**config.mk**
```make
export PLATFORM = asap7
export DESIGN_NAME = demorgan_sweep_ctrl
export DESIGN_NICKNAME = d
export VERILOG_FILES = /design/src/rtl/demorgan_pkg.sv /design/src/rtl/demorgan_checker.sv /design/src/rtl/demorgan_sweep_ctrl.sv
export SDC_FILE = /design/constraint.sdc
export NUM_CORES = 1
export LEC_CHECK = 0
export BUFFER_PORTS_ARGS = -buffer_cell BUFx2_ASAP7_75t_R
export CAP_MARGIN = 40
export CORE_MARGIN = 1.2
export CORE_UTILIZATION = 50
export CORNER = WC
export DETAILED_ROUTE_END_ITERATION = 8
export GPL_TIMING_DRIVEN = 0
export PLACE_DENSITY = 0.83
export SYNTH_ARGS = -nofsm -noshare
export SYNTH_HDL_FRONTEND = slang
export SYNTH_HIERARCHICAL = 1
export SYNTH_MINIMUM_KEEP_SIZE = 0
export SYNTH_SLANG_ARGS = --single-unit
```
**constraint.sdc**
```tcl
# times in ps, capacitances in fF
create_clock -name clk -period 480 [get_ports clk]
set_clock_uncertainty 15 [all_clocks]
set_input_delay 24 -clock clk [delete_from_list [all_inputs] [get_ports clk]]
set_output_delay 24 -clock clk [all_outputs]
set_load 1 [all_outputs]
```
**src/rtl/demorgan_pkg.sv**
```systemverilog
// Shared types and the golden truth function for the demorgan gate unit self-test.
package demorgan_pkg;

    typedef enum logic [1:0] {
        IDLE   = 2'd0,
        SETTLE = 2'd1,
        CHECK  = 2'd2,
        DONE   = 2'd3
    } state_t;

    localparam int VEC_W = 2;

    // Expected unit outputs in the order {nA, nB, nAandnB, n_AorB, nAornB, n_AandB}.
    function automatic logic [5:0] golden(input logic a, input logic b);
        golden = {~a, ~b, (~a & ~b), ~(a | b), (~a | ~b), ~(a & b)};
    endfunction

endpackage

```
**src/rtl/demorgan_checker.sv**
```systemverilog
// Combinational compare of the six observed unit outputs against the golden set.
module demorgan_checker
    import demorgan_pkg::*;
(
    input  logic a,
    input  logic b,
    input  logic nA,
    input  logic nB,
    input  logic nAandnB,
    input  logic n_AorB,
    input  logic nAornB,
    input  logic n_AandB,
    output logic mismatch
);

    logic [5:0] observed_s;

    // Any bit differing from the golden vector flags the whole check cycle.
    always_comb begin
        observed_s = {nA, nB, nAandnB, n_AorB, nAornB, n_AandB};
        mismatch   = 1'b0;
        if (observed_s != golden(a, b)) begin
            mismatch = 1'b1;
        end else begin
            mismatch = 1'b0;
        end
    end

endmodule

```
**src/rtl/demorgan_sweep_ctrl.sv**
```systemverilog
// Self-test sequencer: drives all four (A,B) vectors, waits a settle window,
// checks the unit outputs and keeps a saturating error count plus first failure.
module demorgan_sweep_ctrl
    import demorgan_pkg::*;
#(
    parameter int SETTLE_CYCLES = 2,
    parameter int ITERATIONS    = 1,
    parameter int ERR_W         = 4
) (
    input  logic             clk,
    input  logic             reset,
    input  logic             start,
    output logic             A,
    output logic             B,
    input  logic             nA,
    input  logic             nB,
    input  logic             nAandnB,
    input  logic             n_AorB,
    input  logic             nAornB,
    input  logic             n_AandB,
    output logic             busy,
    output logic             done,
    output logic             pass,
    output logic [ERR_W-1:0] err_count,
    output logic [1:0]       first_fail_vec,
    output logic             fail_valid
);

    localparam int SET_W  = (SETTLE_CYCLES > 1) ? $clog2(SETTLE_CYCLES) : 1;
    localparam int ITER_W = (ITERATIONS > 1) ? $clog2(ITERATIONS) : 1;

    localparam logic [ERR_W-1:0]  ERR_MAX     = {ERR_W{1'b1}};
    localparam logic [ERR_W-1:0]  ERR_ZERO    = {ERR_W{1'b0}};
    localparam logic [SET_W-1:0]  SETTLE_LAST = SET_W'(SETTLE_CYCLES - 1);
    localparam logic [ITER_W-1:0] ITER_LAST   = ITER_W'(ITERATIONS - 1);
    localparam logic [VEC_W-1:0]  VEC_LAST    = {VEC_W{1'b1}};

    state_t             state_r;
    logic [VEC_W-1:0]   vec_r;
    logic [ITER_W-1:0]  iter_r;
    logic [SET_W-1:0]   settle_r;
    logic               a_r;
    logic               b_r;
    logic               busy_r;
    logic               done_r;
    logic               pass_r;
    logic [ERR_W-1:0]   err_r;
    logic [1:0]         ffv_r;
    logic               fv_r;

    logic               mismatch_s;
    logic [ERR_W-1:0]   err_next_s;
    logic [VEC_W-1:0]   vec_next_s;

    demorgan_checker u_checker (
        .a        (a_r),
        .b        (b_r),
        .nA       (nA),
        .nB       (nB),
        .nAandnB  (nAandnB),
        .n_AorB   (n_AorB),
        .nAornB   (nAornB),
        .n_AandB  (n_AandB),
        .mismatch (mismatch_s)
    );

    // Next error count (saturating) and next vector index for the check cycle.
    always_comb begin
        err_next_s = err_r;
        vec_next_s = vec_r + VEC_W'(1);
        if (mismatch_s && (err_r != ERR_MAX)) begin
            err_next_s = err_r + ERR_W'(1);
        end else begin
            err_next_s = err_r;
        end
    end

    // Sequencer FSM with all outputs registered; reset aborts any sweep.
    always_ff @(posedge clk) begin
        if (reset) begin
            state_r  <= IDLE;
            vec_r    <= {VEC_W{1'b0}};
            iter_r   <= {ITER_W{1'b0}};
            settle_r <= {SET_W{1'b0}};
            a_r      <= 1'b0;
            b_r      <= 1'b0;
            busy_r   <= 1'b0;
            done_r   <= 1'b0;
            pass_r   <= 1'b0;
            err_r    <= ERR_ZERO;
            ffv_r    <= 2'b00;
            fv_r     <= 1'b0;
        end else begin
            case (state_r)
                IDLE: begin
                    done_r <= 1'b0;
                    if (start) begin
                        state_r  <= SETTLE;
                        vec_r    <= {VEC_W{1'b0}};
                        iter_r   <= {ITER_W{1'b0}};
                        settle_r <= {SET_W{1'b0}};
                        a_r      <= 1'b0;
                        b_r      <= 1'b0;
                        busy_r   <= 1'b1;
                        pass_r   <= 1'b0;
                        err_r    <= ERR_ZERO;
                        ffv_r    <= 2'b00;
                        fv_r     <= 1'b0;
                    end
                end
                SETTLE: begin
                    if (settle_r == SETTLE_LAST) begin
                        settle_r <= {SET_W{1'b0}};
                        state_r  <= CHECK;
                    end else begin
                        settle_r <= settle_r + SET_W'(1);
                    end
                end
                CHECK: begin
                    err_r <= err_next_s;
                    if (mismatch_s && !fv_r) begin
                        fv_r  <= 1'b1;
                        ffv_r <= {a_r, b_r};
                    end
                    vec_r <= vec_next_s;
                    a_r   <= vec_next_s[1];
                    b_r   <= vec_next_s[0];
                    if (vec_r == VEC_LAST) begin
                        if (iter_r == ITER_LAST) begin
                            iter_r  <= {ITER_W{1'b0}};
                            state_r <= DONE;
                            done_r  <= 1'b1;
                            busy_r  <= 1'b0;
                            pass_r  <= (err_next_s == ERR_ZERO);
                        end else begin
                            iter_r  <= iter_r + ITER_W'(1);
                            state_r <= SETTLE;
                        end
                    end else begin
                        state_r <= SETTLE;
                    end
                end
                DONE: begin
                    done_r  <= 1'b0;
                    a_r     <= 1'b0;
                    b_r     <= 1'b0;
                    state_r <= IDLE;
                end
                default: begin
                    state_r <= IDLE;
                    busy_r  <= 1'b0;
                    done_r  <= 1'b0;
                    a_r     <= 1'b0;
                    b_r     <= 1'b0;
                end
            endcase
        end
    end

    assign A              = a_r;
    assign B              = b_r;
    assign busy           = busy_r;
    assign done           = done_r;
    assign pass           = pass_r;
    assign err_count      = err_r;
    assign first_fail_vec = ffv_r;
    assign fail_valid     = fv_r;

endmodule

```
==> results of run 1 <==
## power breakdown
part | leakage, nW | internal, mW | switching, mW
Clock | 3.77 | 0.00660 | 0.0105
Combinational | 239 | 0.00529 | 0.00528
Sequential | 43.6 | 0.0337 | 0.000742
Total | 287 | 0.0456 | 0.0165
## cell usage after synthesis
library cell / n
OAI22x1: 2
AND5x1: 3
AO21x1: 6
AO221x2: 1
XNOR2x2: 1
BUFx12f: 1
INVx1: 18
AND4x2: 1
BUFx6f: 5
OR3x1: 8
OAI21x1: 2
OA211x2: 2
INVx2: 2
OA21x2: 13
OR2x2: 1
BUFx3: 2
AOI211x1: 3
AND4x1: 2
OR4x1: 2
INVx4: 1
INVx11: 1
AND2x2: 2
BUFx5: 1
AOI21x1: 5
NAND2x1: 7
DFFHQNx1: 17
OR5x1: 2
AO32x1: 2
AND3x1: 4
XNOR2x1: 1
NOR2x1: 7
NAND2x2: 1
## what timing repair did
| item | 4_1_cts | 5_1_grt |
|---|---|---|
| gates resized for setup | 1 | 6 |
| setup buffers | 5 | 3 |
| hold buffers | 3 | 0 |
| pin swaps | 0 | 5 |
| hold endpoints to repair | 7 | 0 |
| setup endpoints to repair | 2 | 2 |
## worst max-delay path, cell delays in order (launching register included)
cell	delay, ps
DFFHQNx1	92
INVx2	28
XNOR2x1	36
OR4x1	59
AO32x1	48
BUFx6f	33
BUFx6f	26
OA211x2	52
AOI211x1	24
OA21x2	37
## how the worst max path moves through the flow
| stage | slack [ps] | end | cells past startpoint |
|---|---|---|---|
| 6_report | 12 | err_count[1] | 9 |
| 4_1_cts | 3 | pass | 10 |
| 2_1_floorplan | 0.6 | pass | 10 |
| 3_5_place_dp | -20 | pass | 10 |
| 3_3_place_gp | -14 | pass | 10 |
| 5_1_grt | 1 | err_count[1] | 9 |
## state kept, by name, summed over array words and instances (netlist names)
name / flops
first_fail_vec: 2
B: 1
state_r: 2
A: 1
pass: 1
fail_valid: 1
vec_r: 2
done: 1
settle_r: 1
busy: 1
err_count: 4
## layer usage
layer,global-route usage [%],vias to the layer above,routed length (um)
M7,0,-,0
M6,0,0,0
M5,1.97,0,10
M4,1.49,13,22
M3,11.6,61,148
M2,12.1,659,116
M1,-,497,-
## stage by stage
stage / power [mW] / hold slack, ps / utilization (%)
2_1_floorplan: 0.0437 / 27.7 / -
5_1_grt: 0.0636 / 16.1 / 65.9
3_3_place_gp: 0.0459 / 30.8 / 61.3
6_report: 0.0623 / 15.5 / 65.9
4_1_cts: 0.0621 / 15.9 / 64.3
3_5_place_dp: 0.0460 / 31.0 / 61.3
## area by class of cell
| cell class | count | area [sq um] |
|---|---|---|
| Buffer | 8 | 1.25 |
| Inverter | 22 | 1.25 |
| Fill cell | 161 | 10.1 |
| Sequential cell | 17 | 4.96 |
| Clock buffer | 4 | 0.292 |
| Tap cell | 40 | 1.17 |
| Multi-Input combinational cell | 78 | 8.41 |
| Timing Repair Buffer | 30 | 2.27 |
## kinds of logic after synthesis
group / synth area share [%]
buffers and inverters: 15.7
XOR/XNOR: 2.14
AO/OA/AOI/OAI: 26.3
flip-flops: 31.7
AND/OR/NAND/NOR: 24.2
==> metrics.cfg, run 1 <==
[sta]
hold_viol_final = 0
slew_headroom_pct = 70.4
max_freq_mhz = 2140
maxSlewViolCount = 0
fin_crit_sh_pct = 97.4
finalSetupViolations = 0
tightest_slew_ps = 94.6
fin_ws_ps = 12.4
layout_min_cycle_time_ps = 468
tns_ps = 0
grt_setup_unrepaired = false

[drt]
drc = 0
wl_per_cell_um = 1.50
viasPerCell = 6.18
drt_wl_total_um = 298
drtPass1Iterations = 2
vias = 1230
drt_first_iter_violations = 14
drtAntennaViolNets = 0

[worst_setup_path]
cp-startpoint = B
critical_path_peak_fanout = 5
r2r_cells = 9
crit_arrival_ps = 502
crit_type = flop to flop
start_kind = flop
rr_endpoint = err_count[1]
critPathCaptureType = flop
reg2reg_slack_ps = 12
required_ps = 514
timing.rr.start = B

[placement]
placed_cells = 185
gp_congestion = 0.502
dpl.hpwl_um = 222
placed_cell_area_sq_um = 18.2
io_buffers = 19
place_ws_ps = -20.4

[synth]
ys_seq_area_share_pct = 31.7
avgSynthCellArea_sq_um = 0.124
syn_area_sq_um = 15.7
ys_warn_count = 33
ys_types = 32
ys_seq_elements = 17
synth_top_area_share_pct = 31.7
synth_fp_nets = 135
synth_cells = 126
yosys.area.top_type = DFFHQNx1
synth.area.top_cells = DFFHQNx1 32%, OA21x2 8.5%, INVx1 5.0%

[cts]
root_buffer = BUFx2
cts_buffer_depth = 2
h-tree-depth = 1
cts_sinks = 17
cts_tree = built
clk_pin_slew_ps = 48
numCtsBuffers = 3
clock_latency_ps = 67

[hold_path]
min_path_cells = 5
hold_start = reset
holdPathEnd = busy
hold_class = primary input to flop

[cells_and_area]
nets = 169
areaGrowthSynthToFinish_pct = 25.2
final_cells = 199
mostFrequentLayoutCell = BUFx2
diodes = 0
final_cell_mix = 32 x BUFx2, 17 x DFFHQNx1, 15 x INVx1
drive_gt1_share_pct = 45.3
fin_area_sq_um = 19.6

[floorplanning]
initial_core_util_pct = 52.6
core_region_area_sq_um = 29.7
die_h_um = 8.00
rows = 20
dieArea_sq_um = 63.9
io_pins = 21
die_x_um = 8.00

[global_route]
grt_pass1_wl_um = 493
grt_max_degree = 11
grt_pass1_vias = 1146
gr-total-overflow = 0
track_usage_pct = 5.60

[job]
cap_violations = 0

[power_and_ir_drop]
powerDensity_mw_per_mm2 = 3180
cellLeakagePower_nw = 287
vdd_ir_drop_max_v = 0.00225

[run_status]
outcome = finished, final reports clean

(Power assumes the default switching activity.)
==> run 2: changes to the inputs <==
- CELL_PAD_IN_SITES_DETAIL_PLACEMENT: unset -> 1
- CELL_PAD_IN_SITES_GLOBAL_PLACEMENT: unset -> 2
- CORE_UTILIZATION: 50 -> 32
==> run 2 against run 1 <==
Die area is 38% higher. Wire length up 11%. Sequential share of layout area is 0.094 points lower. Count of clock-buffer cells in the layout did not move. Total power shrank 0.37%. Combinational power is essentially flat. Maximum frequency rose by 3.1%. Critical path depth grew 1. Clock power about the same.
==> metrics.cfg, run 2 (synthesized netlist as in run 1, its figures left out) <==
[sta]
maxSlewViolCount = 0
fin_crit_sh_pct = 94.5
finalSetupViolations = 0
hold_viol_final = 0
fin_ws_ps = 26.4
slew_headroom_pct = 70.6
hold_ws_ps = 15.0
max_freq_mhz = 2200
grt_setup_unrepaired = false
tightest_slew_ps = 94.2
layout_min_cycle_time_ps = 454

[worst_setup_path]
required_ps = 515
cp_common_cell = BUFx6f
slowest_delay_ps = 93
cp_slowest_cell = DFFHQNx1
critPathCaptureType = flop
crit_type = flop to flop
start_kind = flop
crit_path_cell_trace = INVx2 -> BUFx3 -> OR5x1 -> AO32x1 -> BUFx6f -> INVx4 -> AOI211x1 -> OAI21x1 -> OA211x2 -> BUFx6f
reg2reg_slack_ps = 26
crit_arrival_ps = 489
critical_path_peak_fanout = 7

[floorplanning]
die_x_um = 9.40
die_h_um = 9.40
rows = 25
core_region_area_sq_um = 46.7
dieArea_sq_um = 88.3
io_pins = 21
initial_core_util_pct = 33.6

[global_route]
gr-total-overflow = 0
grt_pass1_wl_um = 550
track_usage_pct = 4.88
grt_max_degree = 11
grt_pass1_vias = 1206

[run_status]
outcome = finished, final reports clean

[drt]
wl_per_cell_um = 1.60
drt_wl_total_um = 331
drtAntennaViolNets = 0
viasPerCell = 5.84
vias = 1209
drc = 0
drtPass1Iterations = 2
drt_first_iter_violations = 23

[cts]
cts_buffer_depth = 2
root_buffer = BUFx2
clock_latency_ps = 65
h-tree-depth = 1
numCtsBuffers = 3
clk_pin_slew_ps = 47
cts_tree = built
cts_sinks = 17

[cells_and_area]
num-fill-cells = 320
areaGrowthSynthToFinish_pct = 25.7
largest_reg_flops = 4
layout.area.seq_sq_um = 4.96
multi_input_area_sq_um = 8.41
drive_gt1_share_pct = 43.9
nets = 167
mostFrequentLayoutCell = BUFx2
final_cell_mix = 30 x BUFx2, 17 x DFFHQNx1, 16 x INVx1
diodes = 0

[power_and_ir_drop]
vdd_ir_drop_max_v = 0.000717
cellLeakagePower_nw = 282
powerDensity_mw_per_mm2 = 3150

[placement]
io_buffers = 19
place_ws_ps = -27.9
gp_congestion = 0.498
dpl.hpwl_um = 259

[job]
cap_violations = 0

[hold_path]
hold_class = primary input to flop

[run 2: area by class of cell]
| cell class | instances | share of cell area [%] |
|---|---|---|
| Buffer | 8 | 6.37 |
| Clock buffer | 4 | 1.48 |
| Inverter | 22 | 6.30 |
| Multi-Input combinational cell | 78 | 42.7 |
| Sequential cell | 17 | 25.2 |
| Tap cell | 50 | 7.41 |
| Timing Repair Buffer | 28 | 10.5 |
[run 2: critical path: cells and delay by family, from the launching register on]
| family | cells | cell delay, ps |
|---|---|---|
| AO/OA/AOI/OAI | 4 | 131 |
| buffers and inverters | 5 | 128 |
| AND/OR/NAND/NOR | 1 | 68 |
| flip-flops | 1 | 93 |
[run 2: path summary, 6_finish.rpt]
path                           from  cells after the start           endpoint
setup / recovery                  B                     10       err_count[0]
hold / removal                start                      5  first_fail_vec[0]
setup reg to reg                  B                     10       err_count[0]
hold reg to reg   first_fail_vec[0]                      2  first_fail_vec[0]
[run 2: layer usage]
layer	up-vias	routed length [um]	track usage [%]
M1	493	-	-
M2	661	139	10.8
M3	40	160	9.39
M4	15	16	1.81
M5	0	14	1.69
M6	0	0	0
M7	-	0	0
[run 2: repair_timing]
action	CTS	global route
hold buffers	3	0
gates cloned	0	0
gates resized for setup	2	3
setup buffers	5	1
pin swaps	0	5
endpoints found under the hold margin	7	0
endpoints found under the setup margin	2	1
[run 2: power breakdown]
group | internal (mW) | switching (mW) | leakage, nW
sequential | 0.0337 | 0.000754 | 43.6
clock | 0.00660 | 0.0102 | 3.77
combinational | 0.00525 | 0.00533 | 235
[run 2: per-stage QoR]
stage	power (mW)	cell area (sq um)	setup TNS, ps	instances	utilization, %
floorplan	0.0437	15.7	0	126	-
global route	0.0642	19.7	0	207	42.2
detailed placement	0.0462	18.5	-36.7	195	39.7
CTS	0.0624	19.4	0	207	41.7
global placement	0.0460	18.5	-19.9	195	39.7
finish	0.0621	19.7	0	207	42.2
==> run 3: changes to the inputs <==
- CORE_UTILIZATION: 32 -> 38
- PLACE_DENSITY: 0.83 -> 0.92
- clock period: 480 -> 577 ps (I/O delays scaled with it)
==> run 3 against run 2 <==
Wire length fell by 2.7%. Combinational power fell by 19%. Critical path depth did not move. Design area fell by 4.0%. Clock power fell by 15%. Count of clock-buffer cells in the layout did not move. Setup slack improved by 34 ps. Sequential cell count did not move. Non-clock buffer count fell by 5. Via count fell by 4.3%. Global-route usage rose by 0.42 points. Total power fell by 17%. Largest power group unchanged. Highest routed layer unchanged.
==> metrics.cfg, run 3 (synthesized netlist as in run 1, its figures left out) <==
[run_status]
outcome = finished, final reports clean

[global_route]
grt_max_degree = 11
grt_pass1_wl_um = 528
track_usage_pct = 5.30
gr-total-overflow = 0
grt_pass1_vias = 1224

[sta]
fin_crit_sh_pct = 89.5
maxSlewViolCount = 0
max_freq_mhz = 1940
slew_headroom_pct = 70.8
hold_viol_final = 0
tightest_slew_ps = 93.6
tns_ps = 0
layout_min_cycle_time_ps = 516
finalSetupViolations = 0
grt_setup_unrepaired = false

[cts]
cts_sinks = 17
cts_setup_buffers = 0
numCtsBuffers = 3
root_buffer = BUFx2
clk_pin_slew_ps = 49
cts_tree = built
clock_latency_ps = 66
h-tree-depth = 1
cts_buffer_depth = 2

[cells_and_area]
num-fill-cells = 290
largest_reg_flops = 4
final_cell_mix = 26 x BUFx2, 18 x INVx1, 17 x DFFHQNx1
drive_gt1_share_pct = 40.1
diodes = 0
nets = 162
fin_area_sq_um = 18.9
areaGrowthSynthToFinish_pct = 20.7
mostFrequentLayoutCell = BUFx2

[worst_setup_path]
crit_type = flop to flop
required_ps = 611
timing.rr.start = B
crit_arrival_ps = 551
cp-startpoint = B
start_kind = flop
critPathCaptureType = flop
critical_path_peak_fanout = 8

[placement]
gp_congestion = 0.508
dpl.hpwl_um = 257
placed_cell_area_sq_um = 18.4
io_buffers = 19

[drt]
drt_first_iter_violations = 28
dr_wl_m4_um = 19
vias = 1157
drtPass1Iterations = 2
drtAntennaViolNets = 0
drc = 0
routed-wl-m3_um = 170
wl_per_cell_um = 1.63
viasPerCell = 5.84
drt_wl_total_um = 322
dr.max_layer_used = M5
wl_m2_um = 126

[power_and_ir_drop]
powerDensity_mw_per_mm2 = 2740
cellLeakagePower_nw = 265
power.share.clock_pct = 27.6
power.internal_mw = 0.0377
switchingPower_mw = 0.0138
p_comb_share_pct = 17.0
finalPower_mw = 0.0518
swShare_pct = 26.6
seqPwrFrac_pct = 55.4
vdd_ir_drop_max_v = 0.000898

[hold_path]
hold_start = reset
hold_class = primary input to flop

[floorplanning]
dieArea_sq_um = 77.8
initial_core_util_pct = 39.6
die_h_um = 8.82
die_x_um = 8.82
rows = 23
core_region_area_sq_um = 39.6
io_pins = 21

[job]
cap_violations = 0

run 3: final cells by class:
class	count	area [sq um]	share of cell area (%)
flip-flops and latches	17	4.96	26.2
well taps	46	1.34	7.10
plain buffers	9	1.28	6.79
repair buffers	22	1.60	8.49
inverters	22	1.18	6.25
multi-input cells	78	8.24	43.6
clock buffers	4	0.292	1.54
run 3: timing repair:
item / 4_1_cts / 5_1_grt
hold endpoints to repair: 7 / 0
gates resized for setup: 0 / 0
hold buffers: 3 / 0
run 3: critical path: stages, from the launching register on:
cell      delay [ps]
DFFHQNx1          96
INVx1             44
INVx1             27
OR5x1             67
AO32x1            47
BUFx3             37
INVx1             31
OA21x2            43
OA21x2            32
AO32x1            35
BUFx3             25
run 3: path summary, 6_finish.rpt:
kind | slack [ps] | cells after the start | endpoint
setup reg to reg | 61 | 10 | pass
hold reg to reg | 84 | 2 | first_fail_vec[0]
hold / removal | 22 | 5 | busy
setup / recovery | 61 | 10 | pass
run 3: power groups by stage:
stage / clock network [mW] / registers (mW) / logic (mW)
after CTS: 0.0143 / 0.0287 / 0.00888
after global placement: 0 / 0.0298 / 0.00843
after detailed placement: 0 / 0.0299 / 0.00856
after global routing: 0.0152 / 0.0287 / 0.00930
after floorplan: 0 / 0.0298 / 0.00658
final: 0.0143 / 0.0287 / 0.00880
run 3: layer usage:
layer,track usage (%),vias to the layer above
M1,-,482
M2,10.9,625
M3,11.6,38
M4,1.59,12
M5,1.43,0
M6,0,0
M7,0,-
run 3: stage by stage:
step | setup WS (ps) | util (%) | hold slack (ps) | std cells
finish | 60.6 | 47.8 | 22.1 | 198
global placement | 69.0 | 46.5 | 35.7 | 191
CTS | 60.9 | 47.8 | 21.3 | 198
floorplan | 87.9 | - | 32.6 | 126
detailed placement | 65.3 | 46.5 | 35.8 | 191
global route | 42.2 | 47.8 | 20.7 | 198
